[config.mk]
export PLATFORM = asap7
export DESIGN_NAME = mem_arbiter
export DESIGN_NICKNAME = d
export VERILOG_FILES = /design/src/rtl/mem_arbiter.sv
export SDC_FILE = /design/constraint.sdc
export NUM_CORES = 1
export LEC_CHECK = 0
export BUFFER_PORTS_ARGS = -buffer_cell BUFx4_ASAP7_75t_R
export CORE_ASPECT_RATIO = 1.5
export CORE_MARGIN = 3
export CORE_UTILIZATION = 45
export CORNER = BC
export CTS_CLUSTER_SIZE = 30
export DETAILED_ROUTE_END_ITERATION = 6
export PLACE_DENSITY = 0.86
export REMOVE_ABC_BUFFERS = 1
export SLEW_MARGIN = 0
export SYNTH_ARGS = -nofsm -noshare
export SYNTH_HDL_FRONTEND = slang
export SYNTH_SLANG_ARGS = --single-unit
[constraint.sdc]
# times in ps, capacitances in fF
create_clock -name clk -period 460 [get_ports clk]
set_input_delay 138 -clock clk [delete_from_list [all_inputs] [get_ports clk]]
set_output_delay 138 -clock clk [all_outputs]
set_load 3 [all_outputs]
[src/rtl/mem_arbiter.sv]
// Purpose : round-robin arbiter giving two bus masters shared access to a single-port RAM.
// Latency : writes complete at the end of the grant cycle; read data returns READ_LAT+1 cycles after grant.
// Backpress: a requester holds its request until gnt; no grant is issued while a read is in flight.
//
// Ports:
//   clk, reset                 clock, synchronous active-high reset
//   req0/1, we0/1              request and write-enable from master 0 (CPU) / master 1 (loader)
//   addr0/1, wdata0/1          request address and write data
//   gnt0/1                     combinational accept strobe (only while idle)
//   rvalid0/1, rdata           one-cycle read-return strobe per master, shared registered data
//   ram_address, ram_data,
//   ram_rden, ram_wren, ram_q  single-port RAM interface
module mem_arbiter #(
  parameter int unsigned ADDR_W   = 16,
  parameter int unsigned DATA_W   = 8,
  parameter int unsigned READ_LAT = 2
) (
  input  logic              clk,
  input  logic              reset,
  input  logic              req0,
  input  logic              req1,
  input  logic              we0,
  input  logic              we1,
  input  logic [ADDR_W-1:0] addr0,
  input  logic [ADDR_W-1:0] addr1,
  input  logic [DATA_W-1:0] wdata0,
  input  logic [DATA_W-1:0] wdata1,
  output logic              gnt0,
  output logic              gnt1,
  output logic              rvalid0,
  output logic              rvalid1,
  output logic [DATA_W-1:0] rdata,
  output logic [ADDR_W-1:0] ram_address,
  output logic [DATA_W-1:0] ram_data,
  output logic              ram_rden,
  output logic              ram_wren,
  input  logic [DATA_W-1:0] ram_q
);

  typedef enum logic [1:0] {
    IDLE    = 2'd0,
    RD_WAIT = 2'd1,
    RD_DONE = 2'd2
  } state_t;

  // One master's request bundled so the winner can be selected in one mux.
  typedef struct packed {
    logic              we;
    logic [ADDR_W-1:0] addr;
    logic [DATA_W-1:0] wdata;
  } req_t;

  localparam logic [2:0] CNT_LOAD = 3'(READ_LAT - 1);

  state_t            state, state_nxt;
  logic [2:0]        cnt, cnt_nxt;
  logic              lg, lg_nxt;
  logic              own, own_nxt;
  logic [ADDR_W-1:0] raddr, raddr_nxt;

  req_t req_a, req_b, req_sel;
  logic pick;

  assign req_a   = '{we: we0, addr: addr0, wdata: wdata0};
  assign req_b   = '{we: we1, addr: addr1, wdata: wdata1};
  // On a tie the master that was not granted last wins; a sole requester always wins.
  assign pick    = (req0 && req1) ? !lg : req1;
  assign req_sel = pick ? req_b : req_a;

  always_comb begin
    state_nxt   = state;
    cnt_nxt     = cnt;
    lg_nxt      = lg;
    own_nxt     = own;
    raddr_nxt   = raddr;
    gnt0        = 1'b0;
    gnt1        = 1'b0;
    ram_address = '0;
    ram_data    = '0;
    ram_rden    = 1'b0;
    ram_wren    = 1'b0;

    case (state)
      IDLE: begin
        if (req0 || req1) begin
          gnt0        = !pick;
          gnt1        = pick;
          lg_nxt      = pick;
          ram_address = req_sel.addr;
          if (req_sel.we) begin
            // Write completes at the closing edge; arbiter stays free.
            ram_wren = 1'b1;
            ram_data = req_sel.wdata;
          end else begin
            ram_rden  = 1'b1;
            raddr_nxt = req_sel.addr;
            own_nxt   = pick;
            cnt_nxt   = CNT_LOAD;
            state_nxt = (READ_LAT == 1) ? RD_DONE : RD_WAIT;
          end
        end
      end

      RD_WAIT: begin
        // Keep the address and read enable up for the rest of the RAM latency.
        ram_address = raddr;
        ram_rden    = 1'b1;
        cnt_nxt     = cnt - 3'd1;
        if (cnt == 3'd1) begin
          state_nxt = RD_DONE;
        end
      end

      RD_DONE: begin
        // ram_q is valid this cycle and is captured at the closing edge.
        ram_address = raddr;
        state_nxt   = IDLE;
      end

      default: begin
        state_nxt = IDLE;
      end
    endcase
  end

  always_ff @(posedge clk) begin
    if (reset) begin
      state   <= IDLE;
      cnt     <= 3'd0;
      lg      <= 1'b1;
      own     <= 1'b0;
      raddr   <= '0;
      rdata   <= '0;
      rvalid0 <= 1'b0;
      rvalid1 <= 1'b0;
    end else begin
      state   <= state_nxt;
      cnt     <= cnt_nxt;
      lg      <= lg_nxt;
      own     <= own_nxt;
      raddr   <= raddr_nxt;
      rvalid0 <= (state == RD_DONE) && !own;
      rvalid1 <= (state == RD_DONE) && own;
      if (state == RD_DONE) begin
        rdata <= ram_q;
      end
    end
  end

endmodule

==> flow_metrics.tcl, run 1 <==
set metrics [dict create \
    status "finished clean" \
    cts_sinks 33 \
    pwr_density_cell_mw_per_mm2 8290 \
    postCtsSetupRepairBufs 0 \
    dpl.hpwl_um 704 \
    clk_latency_ps 37 \
    drt_iter0_markers 45 \
    cap_violations 0 \
    synth.area.top_cells "DFFHQNx1 34%, OA211x2 12%, AND2x2 11%" \
    ant_nets 0 \
    ctsHoldBuffers 0 \
    nets 393 \
    core-area_um2 59.0 \
    fin_cells 399 \
    cp_max_fo 25 \
    worst_slew_pin_slew_ps 115 \
    ys_top_cells_by_count "34 x AND2x2, 34 x INVx1, 33 x DFFHQNx1, 28 x OA211x2, 27 x AO21x1" \
    synth_top_area_cell "DFFHQNx1" \
    cts.htree.levels 2 \
    cts_tree "done" \
    max_freq_mhz 2320 \
    io_buffers 99 \
    ys_dominant_reg_cell "DFFHQNx1" \
    num-fill-cells 330 \
    antenna_cells 0 \
    first_pass_iters 4 \
    fin_area_um2 39.6 \
    die_y_um 15.7 \
    syn_inst 238 \
    timing.final.crit_share 0.937 \
    synth_top_area_share 0.342 \
    power.leakage_nw 25.0 \
    place_area_um2 39.0 \
    ys_seq_area_frac 0.342 \
    clkTransAtPathRegs_ps 20 \
    numCtsBuffers 5 \
    die_w_um 12.5 \
    rows 34 \
    wl_per_cell_um 2.10 \
    cp.required_ps 322 \
    io_pins 100 \
    min_path_type "flip-flop to flip-flop" \
    synth-seq-cells 33 \
    setup_tns_ps 0 \
    root_buffer "BUFx2" \
    setup_viol 0 \
    drive_gt1_frac 0.544 \
    setup.worst_path.start_class "primary input" \
    initial_core_util 0.477 \
    die-area_um2 195 \
    max-slew-margin-rel 0.641 \
    syn_area_per_cell_um2 0.118 \
    min_period_ps 431 \
    gp_congestion 0.506 \
    yosysUniqueCellTypes 23 \
    grt_max_degree 35 \
    rsz0062_at_grt "no" \
    synth.cell_area_um2 28.1 \
    cp-end-kind "output pin" \
    drc 0 \
    clockBufferDepth 2 \
    vias_per_cell 5.94 \
    multi_input_area_um2 15.5 \
    grtUsageTotal 0.0521 \
    path_class "primary input to output pin" \
    syn_to_final_growth_pct 40.6 \
    gr-total-overflow 0 \
    crit_arrival_ps 293 \
    finalHoldViolCount 0 \
    first_global_vias 2443 \
    finalMaxSlewViolations 0 \
    skew_ps 2.65 \
    postCtsResizedCells 0 \
    wl_um 839 \
    yosysWarnings 1 \
    irDropWorstVdd_uv 1850 \
    regArea_um2 9.62 \
    place_inst 392 \
    ys_async_sr_fraction 0 \
    grt_pass1_wl_mm 1.27 \
    vias 2372 \
]
cell type report:
| class | count | area share |
|---|---|---|
| Clock buffer | 7 | 0.0140 |
| Inverter | 35 | 0.0398 |
| Sequential cell | 33 | 0.243 |
| Timing Repair Buffer | 101 | 0.261 |
| Multi-Input combinational cell | 155 | 0.391 |
| Tap cell | 68 | 0.0501 |
metrics by stage:
stage / util / worst slack, ps / hold WS, ps / power, W
detailed placement: 0.661 / 27.7 / 42.8 / 0.000276
global route: 0.671 / 23.1 / 46.4 / 0.000339
CTS: 0.671 / 27.6 / 43.9 / 0.000331
floorplan: - / 25.9 / 40.5 / 0.000220
global placement: 0.661 / 28.4 / 42.9 / 0.000275
finish: 0.671 / 29.0 / 43.3 / 0.000328
flip-flops by register name, indices dropped and copies added (netlist names):
register,count
state,2
rvalid1,1
rdata,8
lg,1
cnt,3
rvalid0,1
own,1
raddr,16
placed cells by master (no fill, tap or decap), types with 2 or more instances in the layout:
cell type	count
BUFx4	99
INVx1	34
AND2x2	34
DFFHQNx1	33
OA211x2	28
AO21x1	27
NAND2x1	18
AO22x1	15
OR3x1	10
OA21x2	6
BUFx2	6
NOR2x1	4
AND3x1	4
AOI21x1	2
AND4x1	2
power by group:
part	total [W]	leakage, nW	switching, W	internal, W
clock network	0.0000570	0.348	0.0000343	0.0000226
registers	0.000132	5.34	0.00000816	0.000124
logic	0.000139	19.3	0.0000610	0.0000779
path summary, 6_finish.rpt:
check | start | endpoint | slack [ps] | depth (start not counted)
max | req0 | ram_address[15] | 29 | 7
min reg2reg | own$_SDFFE_PP0P_ | rvalid0$_SDFF_PP0_ | 43 | 1
max reg2reg | state[1]$_SDFFE_PP0P_ | cnt[1]$_SDFFE_PP0P_ | 206 | 6
min | own$_SDFFE_PP0P_ | rvalid0$_SDFF_PP0_ | 43 | 1
per-layer routing:
| metal | track usage | vias up | routed length (um) |
|---|---|---|---|
| M1 | - | 993 | - |
| M2 | 0.0737 | 1161 | 214 |
| M3 | 0.0894 | 149 | 338 |
| M4 | 0.0514 | 69 | 146 |
| M5 | 0.0483 | 0 | 140 |
| M6 | 0 | 0 | 0 |
| M7 | 0 | - | 0 |
cell families after synthesis:
logic type	count (synthesis)	share of synthesized area
AOI/OAI and AO/OA	81	0.317
buffers and inverters	50	0.107
DFF	33	0.342
and+or+nand+nor	73	0.228
xor gates and xnor gates	1	0.00570
critical path, stage by stage:
cell and delay (ps):
BUFx4 17, INVx1 11, OA21x2 39, AO21x1 22
OA211x2 28, AO21x1 16, BUFx4 20
Power figures use the tool's default switching activity.
==> inputs of run 2 (changes only) <==
--- a/config.mk
+++ b/config.mk
@@ -5,7 +5,7 @@
 export SDC_FILE = /design/constraint.sdc
 export NUM_CORES = 1
 export LEC_CHECK = 0
-export BUFFER_PORTS_ARGS = -buffer_cell BUFx4_ASAP7_75t_R
+export BUFFER_PORTS_ARGS = -buffer_cell BUFx3_ASAP7_75t_R
 export CORE_ASPECT_RATIO = 1.5
 export CORE_MARGIN = 3
 export CORE_UTILIZATION = 45
==> run 2 against run 1 <==
Net effect: design area is 3.6% lower; count of clock-buffer cells in the layout stayed put; clock skew up 0.25 ps; global-route usage is essentially flat; utilization is 2.4 points lower; critical endpoint is now ram_address[10]; register-to-register slack got worse by 5 ps; combinational power fell by 4%; largest cell class unchanged.
==> flow_metrics.tcl, run 2 (same netlist as run 1, synthesis figures left out) <==
set metrics [dict create \
    status "finished clean" \
    antenna_cells 0 \
    nets 393 \
    drc 0 \
    gr-total-overflow 0 \
    vias 2386 \
    fin_cells 400 \
    rsz0062_at_grt "no" \
    io_pins 100 \
    die_y_um 15.7 \
    vias_per_cell 5.97 \
    cts_sinks 33 \
    drive_gt1_frac 0.545 \
    hold_end "rvalid0$_SDFF_PP0_" \
    grt_pass1_wl_mm 1.26 \
    cp_max_fo 16 \
    timing.reg2reg.setup_slack_ps 201 \
    cts.htree.levels 2 \
    r2r-end "raddr[13]$_SDFFE_PP0P_" \
    numCtsBuffers 5 \
    swShare 0.330 \
    regMostFlops "raddr" \
    syn_to_final_growth_pct 35.6 \
    setup_tns_ps 0 \
    dpl.hpwl_um 708 \
    setup_viol 0 \
    min_path_type "flip-flop to flip-flop" \
    skew_ps 2.90 \
    core-area_um2 59.0 \
    final_util 0.646 \
    setup.worst_path.start_class "primary input" \
    largest_reg_flops 16 \
    combPwrFrac 0.406 \
    r2r-start "state[1]$_SDFFE_PP0P_" \
    irDropWorstVdd_uv 1900 \
    cts_tree "done" \
    first_pass_iters 4 \
    timing.final.crit_share 0.922 \
    drt_iter0_markers 78 \
    ctsHoldBuffers 0 \
    finalMaxSlewViolations 0 \
    cp-end-kind "output pin" \
    clkTransAtPathRegs_ps 24 \
    wl_um 853 \
    final_common_cell "BUFx3" \
    p_switching_w 0.000108 \
    ant_nets 0 \
    die-area_um2 195 \
    root_buffer "BUFx2" \
    pwr_density_cell_mw_per_mm2 8560 \
    min_delay_path_depth 1 \
    path_class "primary input to output pin" \
    min_period_ps 424 \
    postCtsResizedCells 0 \
    wl_per_cell_um 2.13 \
    gp_congestion 0.504 \
    initial_core_util 0.477 \
    grtUsageTotal 0.0519 \
    rows 34 \
    internal_power_w 0.000219 \
    crit_arrival_ps 286 \
    place_inst 392 \
    postCtsSetupRepairBufs 0 \
    io_buffers 99 \
    clockBufferDepth 2 \
    first_global_vias 2471 \
    max-slew-margin-rel 0.619 \
    pwr-share-clk 0.190 \
    worst_slew_pin_slew_ps 122 \
    num-fill-cells 331 \
    power_frac_seq 0.404 \
    power.leakage_nw 24.1 \
    cp.required_ps 322 \
    finalHoldViolCount 0 \
    grt_max_degree 35 \
    fin_hold_ws_ps 43.7 \
    max_freq_mhz 2360 \
    largest_registers "raddr x16, rdata x8, cnt x3" \
    final_cell_mix "101 x BUFx3, 34 x INVx1, 34 x AND2x2" \
    hold_start "own$_SDFFE_PP0P_" \
    cap_violations 0 \
    die_w_um 12.5 \
    clk_latency_ps 37 \
    r2r_cells 5 \
]
## run 2: cell count changes in the layout (fill, tap and decap cells not counted)
cell / change
BUFx4: -99
BUFx6f: -1
BUFx3: +100
INVx3: +1
## run 2: power groups by stage
| stage | Clock, W | Sequential (W) | Combinational (W) |
|---|---|---|---|
| CTS | 0.0000624 | 0.000132 | 0.000134 |
| global route | 0.0000646 | 0.000133 | 0.000139 |
| floorplan | 0 | 0.000135 | 0.0000851 |
| detailed placement | 0 | 0.000136 | 0.000133 |
| finish | 0.0000619 | 0.000132 | 0.000133 |
| global placement | 0 | 0.000136 | 0.000133 |
## run 2: metal layers
metal | vias up | routed length, um | GRT usage | share of wire
M5 | 0 | 157 | 0.0552 | 0.18
M3 | 166 | 333 | 0.0864 | 0.39
M7 | - | 0 | 0 | 0
M2 | 1150 | 211 | 0.0709 | 0.25
M4 | 76 | 150 | 0.0506 | 0.18
M1 | 994 | - | - | -
M6 | 0 | 0 | 0 | 0
## run 2: per-stage QoR
stage               power, W  area, um^2  worst slack (ps)
finish              0.000326        38.1              36.1
global route        0.000336        38.1              30.1
CTS                 0.000328        38.1              34.3
detailed placement  0.000270        37.5              36.0
global placement    0.000269        37.5              37.5
floorplan           0.000220        26.7              25.9
## run 2: critical path: stages
cell,delay [ps]
BUFx3,12
INVx1,11
OAI21x1,35
BUFx3,32
AO21x1,20
AO22x1,18
BUFx3,15
## run 2: final cells by class
class                   instances  area, um^2  share of cell area
well taps                      68        1.98              0.0520
clock buffers                   7       0.554              0.0145
clock inverters                 1      0.0729             0.00191
inverters                      35        1.57              0.0413
flip-flops and latches         33        9.62               0.252
multi-input cells             155        15.5               0.406
repair buffers                101        8.84               0.232
## run 2: worst max-delay path by stage
stage / start / to / slack [ps]
floorplan: req0 / ram_rden / 26
global placement: req0 / ram_address[15] / 37
detailed placement: req0 / ram_address[15] / 36
CTS: req0 / ram_address[15] / 34
global route: req0 / ram_address[10] / 30
finish: req0 / ram_address[10] / 36
==> inputs of run 3 (changes only) <==
--- a/config.mk
+++ b/config.mk
@@ -5,6 +5,7 @@
 export SDC_FILE = /design/constraint.sdc
 export NUM_CORES = 1
 export LEC_CHECK = 0
+export ABC_AREA = 1
 export BUFFER_PORTS_ARGS = -buffer_cell BUFx3_ASAP7_75t_R
 export CORE_ASPECT_RATIO = 1.5
 export CORE_MARGIN = 3
@@ -12,7 +13,7 @@
 export CORNER = BC
 export CTS_CLUSTER_SIZE = 30
 export DETAILED_ROUTE_END_ITERATION = 6
-export PLACE_DENSITY = 0.86
+export PLACE_DENSITY = 0.85
 export REMOVE_ABC_BUFFERS = 1
 export SLEW_MARGIN = 0
 export SYNTH_ARGS = -nofsm -noshare
==> run 3 against run 2 <==
Net effect: non-clock buffer count increased by 3; hold slack got worse by 5.6 ps; total power increased by 3.7%; area after synthesis increased by 5.3%; global-route usage increased by 0.081 points; via count increased by 5.3%; fmax decreased by 0.72%; sequential power about the same; count of clock-buffer cells in the layout decreased by 2; register-to-register slack improved by 55 ps; clock skew increased by 0.077 ps; wire length increased by 3.5%; largest cell class unchanged; highest routed layer unchanged.
==> flow_metrics.tcl, run 3 <==
set metrics [dict create \
    ys_dominant_reg_cell "DFFHQNx1" \
    synth.area.top_cells "DFFHQNx1 32%, AO21x1 13%, AND2x2 10%" \
    fin_area_um2 40.3 \
    internal_power_w 0.000211 \
    worst_slew_pin_slew_ps 140 \
    timing.final.crit_share 0.928 \
    pwr_density_cell_mw_per_mm2 8390 \
    nets 408 \
    synth_top_area_cell "DFFHQNx1" \
    ys_top_cells_by_count "43 x AO21x1, 34 x AND2x2, 33 x DFFHQNx1, 25 x INVx1, 18 x OA21x2" \
    rsz0062_at_grt "no" \
    dpl.hpwl_um 743 \
    yosysUniqueCellTypes 20 \
    ys_seq_area_frac 0.325 \
    max_freq_mhz 2340 \
    pwr-share-clk 0.188 \
    cts_tree "done" \
    synth_top_area_share 0.325 \
    first_pass_iters 4 \
    clockBufferDepth 2 \
    slowest_stage "BUFx3" \
    gr-total-overflow 0 \
    drc 0 \
    combPwrFrac 0.431 \
    syn_area_per_cell_um2 0.119 \
    postCtsSetupRepairBufs 0 \
    clkTransAtPathRegs_ps 27 \
    irDropWorstVdd_uv 2010 \
    grt_pass1_wl_mm 1.35 \
    die_w_um 12.6 \
    crit_top_cell "BUFx3" \
    skew_ps 2.98 \
    power_frac_seq 0.381 \
    wl_um 883 \
    die_y_um 15.9 \
    yosysWarnings 1 \
    die-area_um2 201 \
    clk_latency_ps 39 \
    cp.required_ps 322 \
    final_util 0.648 \
    synth.cell_area_um2 29.6 \
    postCtsResizedCells 0 \
    regMostFlops "raddr" \
    finalMaxSlewViolations 0 \
    max-slew-margin-rel 0.561 \
    crit_chain "BUFx3, OAI21x1, BUFx3, AND2x2, AO21x1, AND2x2, BUFx3" \
    crit_arrival_ps 289 \
    root_buffer "BUFx2" \
    setup.worst_path.start_class "primary input" \
    finalHoldViolCount 0 \
    cp_max_fo 19 \
    synth-seq-cells 33 \
    io_pins 100 \
    numCtsBuffers 5 \
    drt_iter0_markers 42 \
    critPathTopFamily "buffers and inverters" \
    vias_per_cell 6.03 \
    rows 35 \
    p_switching_w 0.000128 \
    grtUsageTotal 0.0527 \
    ctsHoldBuffers 0 \
    cts.htree.levels 2 \
    io_buffers 99 \
    path_class "primary input to output pin" \
    wl_per_cell_um 2.12 \
    first_global_vias 2577 \
    ys_async_sr_fraction 0 \
    synth.most_common_cell "AO21x1" \
    final_cell_mix "104 x BUFx3, 43 x AO21x1, 34 x AND2x2" \
    antenna_cells 0 \
    cap_violations 0 \
    initial_core_util 0.476 \
    syn_to_final_growth_pct 36.2 \
    core-area_um2 62.3 \
    min_path_type "flip-flop to flip-flop" \
    ant_nets 0 \
    status "finished clean" \
    grt_max_degree 22 \
    cp_slowest_stage_delay_ps 32 \
    syn_inst 248 \
    largest_reg_flops 16 \
    vias 2513 \
    final_common_cell "BUFx3" \
    setup_viol 0 \
    cts_sinks 33 \
    crit_buf_inv 3 \
    min_period_ps 427 \
    swShare 0.378 \
    power.leakage_nw 24.8 \
    cp-end-kind "output pin" \
    gp_congestion 0.540 \
    place_area_um2 39.7 \
    drive_gt1_frac 0.513 \
    largest_registers "raddr x16, rdata x8, cnt x3" \
]
## run 3: cell types whose count changed after synthesis, moves of 10 or more
cell	change
AO21x1	+16
OA21x2	+12
OAI22x1	+15
OAI21x1	+16
AO22x1	-15
NOR2x2	+10
OA211x2	-28
## run 3: area by class of cell
type | count | area, um^2
clock buffers | 5 | 0.365
clock inverters | 3 | 0.262
fillers | 367 | 21.9
inverters | 28 | 1.27
multi-input cells | 174 | 17.7
flip-flops and latches | 33 | 9.62
well taps | 70 | 2.04
repair buffers | 104 | 9.10
## run 3: cell families (layout without fill, tap and decap cells)
family                 after synthesis  after routing  share of synthesized area
AO/OA/AOI/OAI                       99             99                      0.353
flip-flops                          33             33                      0.325
buffers and inverters               41            140                     0.0782
AND/OR/NAND/NOR                     75             75                      0.244
## run 3: per-layer routing
metal	wire [um]	vias to the layer above	part of all wire	GRT usage
M1	-	1021	-	-
M2	281	1277	0.32	0.0894
M3	332	159	0.38	0.0866
M4	175	56	0.20	0.0565
M5	94	0	0.11	0.0318
M6	0	0	0	0
M7	0	-	0	0
## run 3: power by group through the flow
stage	clock (W)	sequential (W)	combinational [W]
after CTS	0.0000640	0.000129	0.000147
after floorplan	0	0.000133	0.0000947
after detailed placement	0	0.000133	0.000147
after global placement	0	0.000133	0.000146
after global routing	0.0000668	0.000130	0.000153
final	0.0000636	0.000129	0.000146
## run 3: path summary, 6_finish.rpt
path | cells past startpoint | end | from | slack (ps)
setup reg to reg | 7 | raddr[5]$_SDFFE_PP0P_ | state[1]$_SDFFE_PP0P_ | 256
setup / recovery | 7 | ram_data[3] | req1 | 33
hold reg to reg | 1 | rvalid0$_SDFF_PP0_ | own$_SDFFE_PP0P_ | 38
hold / removal | 1 | rvalid0$_SDFF_PP0_ | own$_SDFFE_PP0P_ | 38
## run 3: metrics by stage
stage | worst slack, ps | hold slack, ps | power [W] | setup TNS [ps] | std cells
after floorplan | -3.11 | 36.5 | 0.000227 | -3.11 | 235
after global placement | 37.7 | 37.0 | 0.000279 | 0 | 409
after detailed placement | 35.4 | 37.8 | 0.000280 | 0 | 409
after CTS | 35.5 | 38.5 | 0.000341 | 0 | 417
after global routing | 28.0 | 40.3 | 0.000350 | 0 | 417
final | 33.0 | 38.1 | 0.000338 | 0 | 417
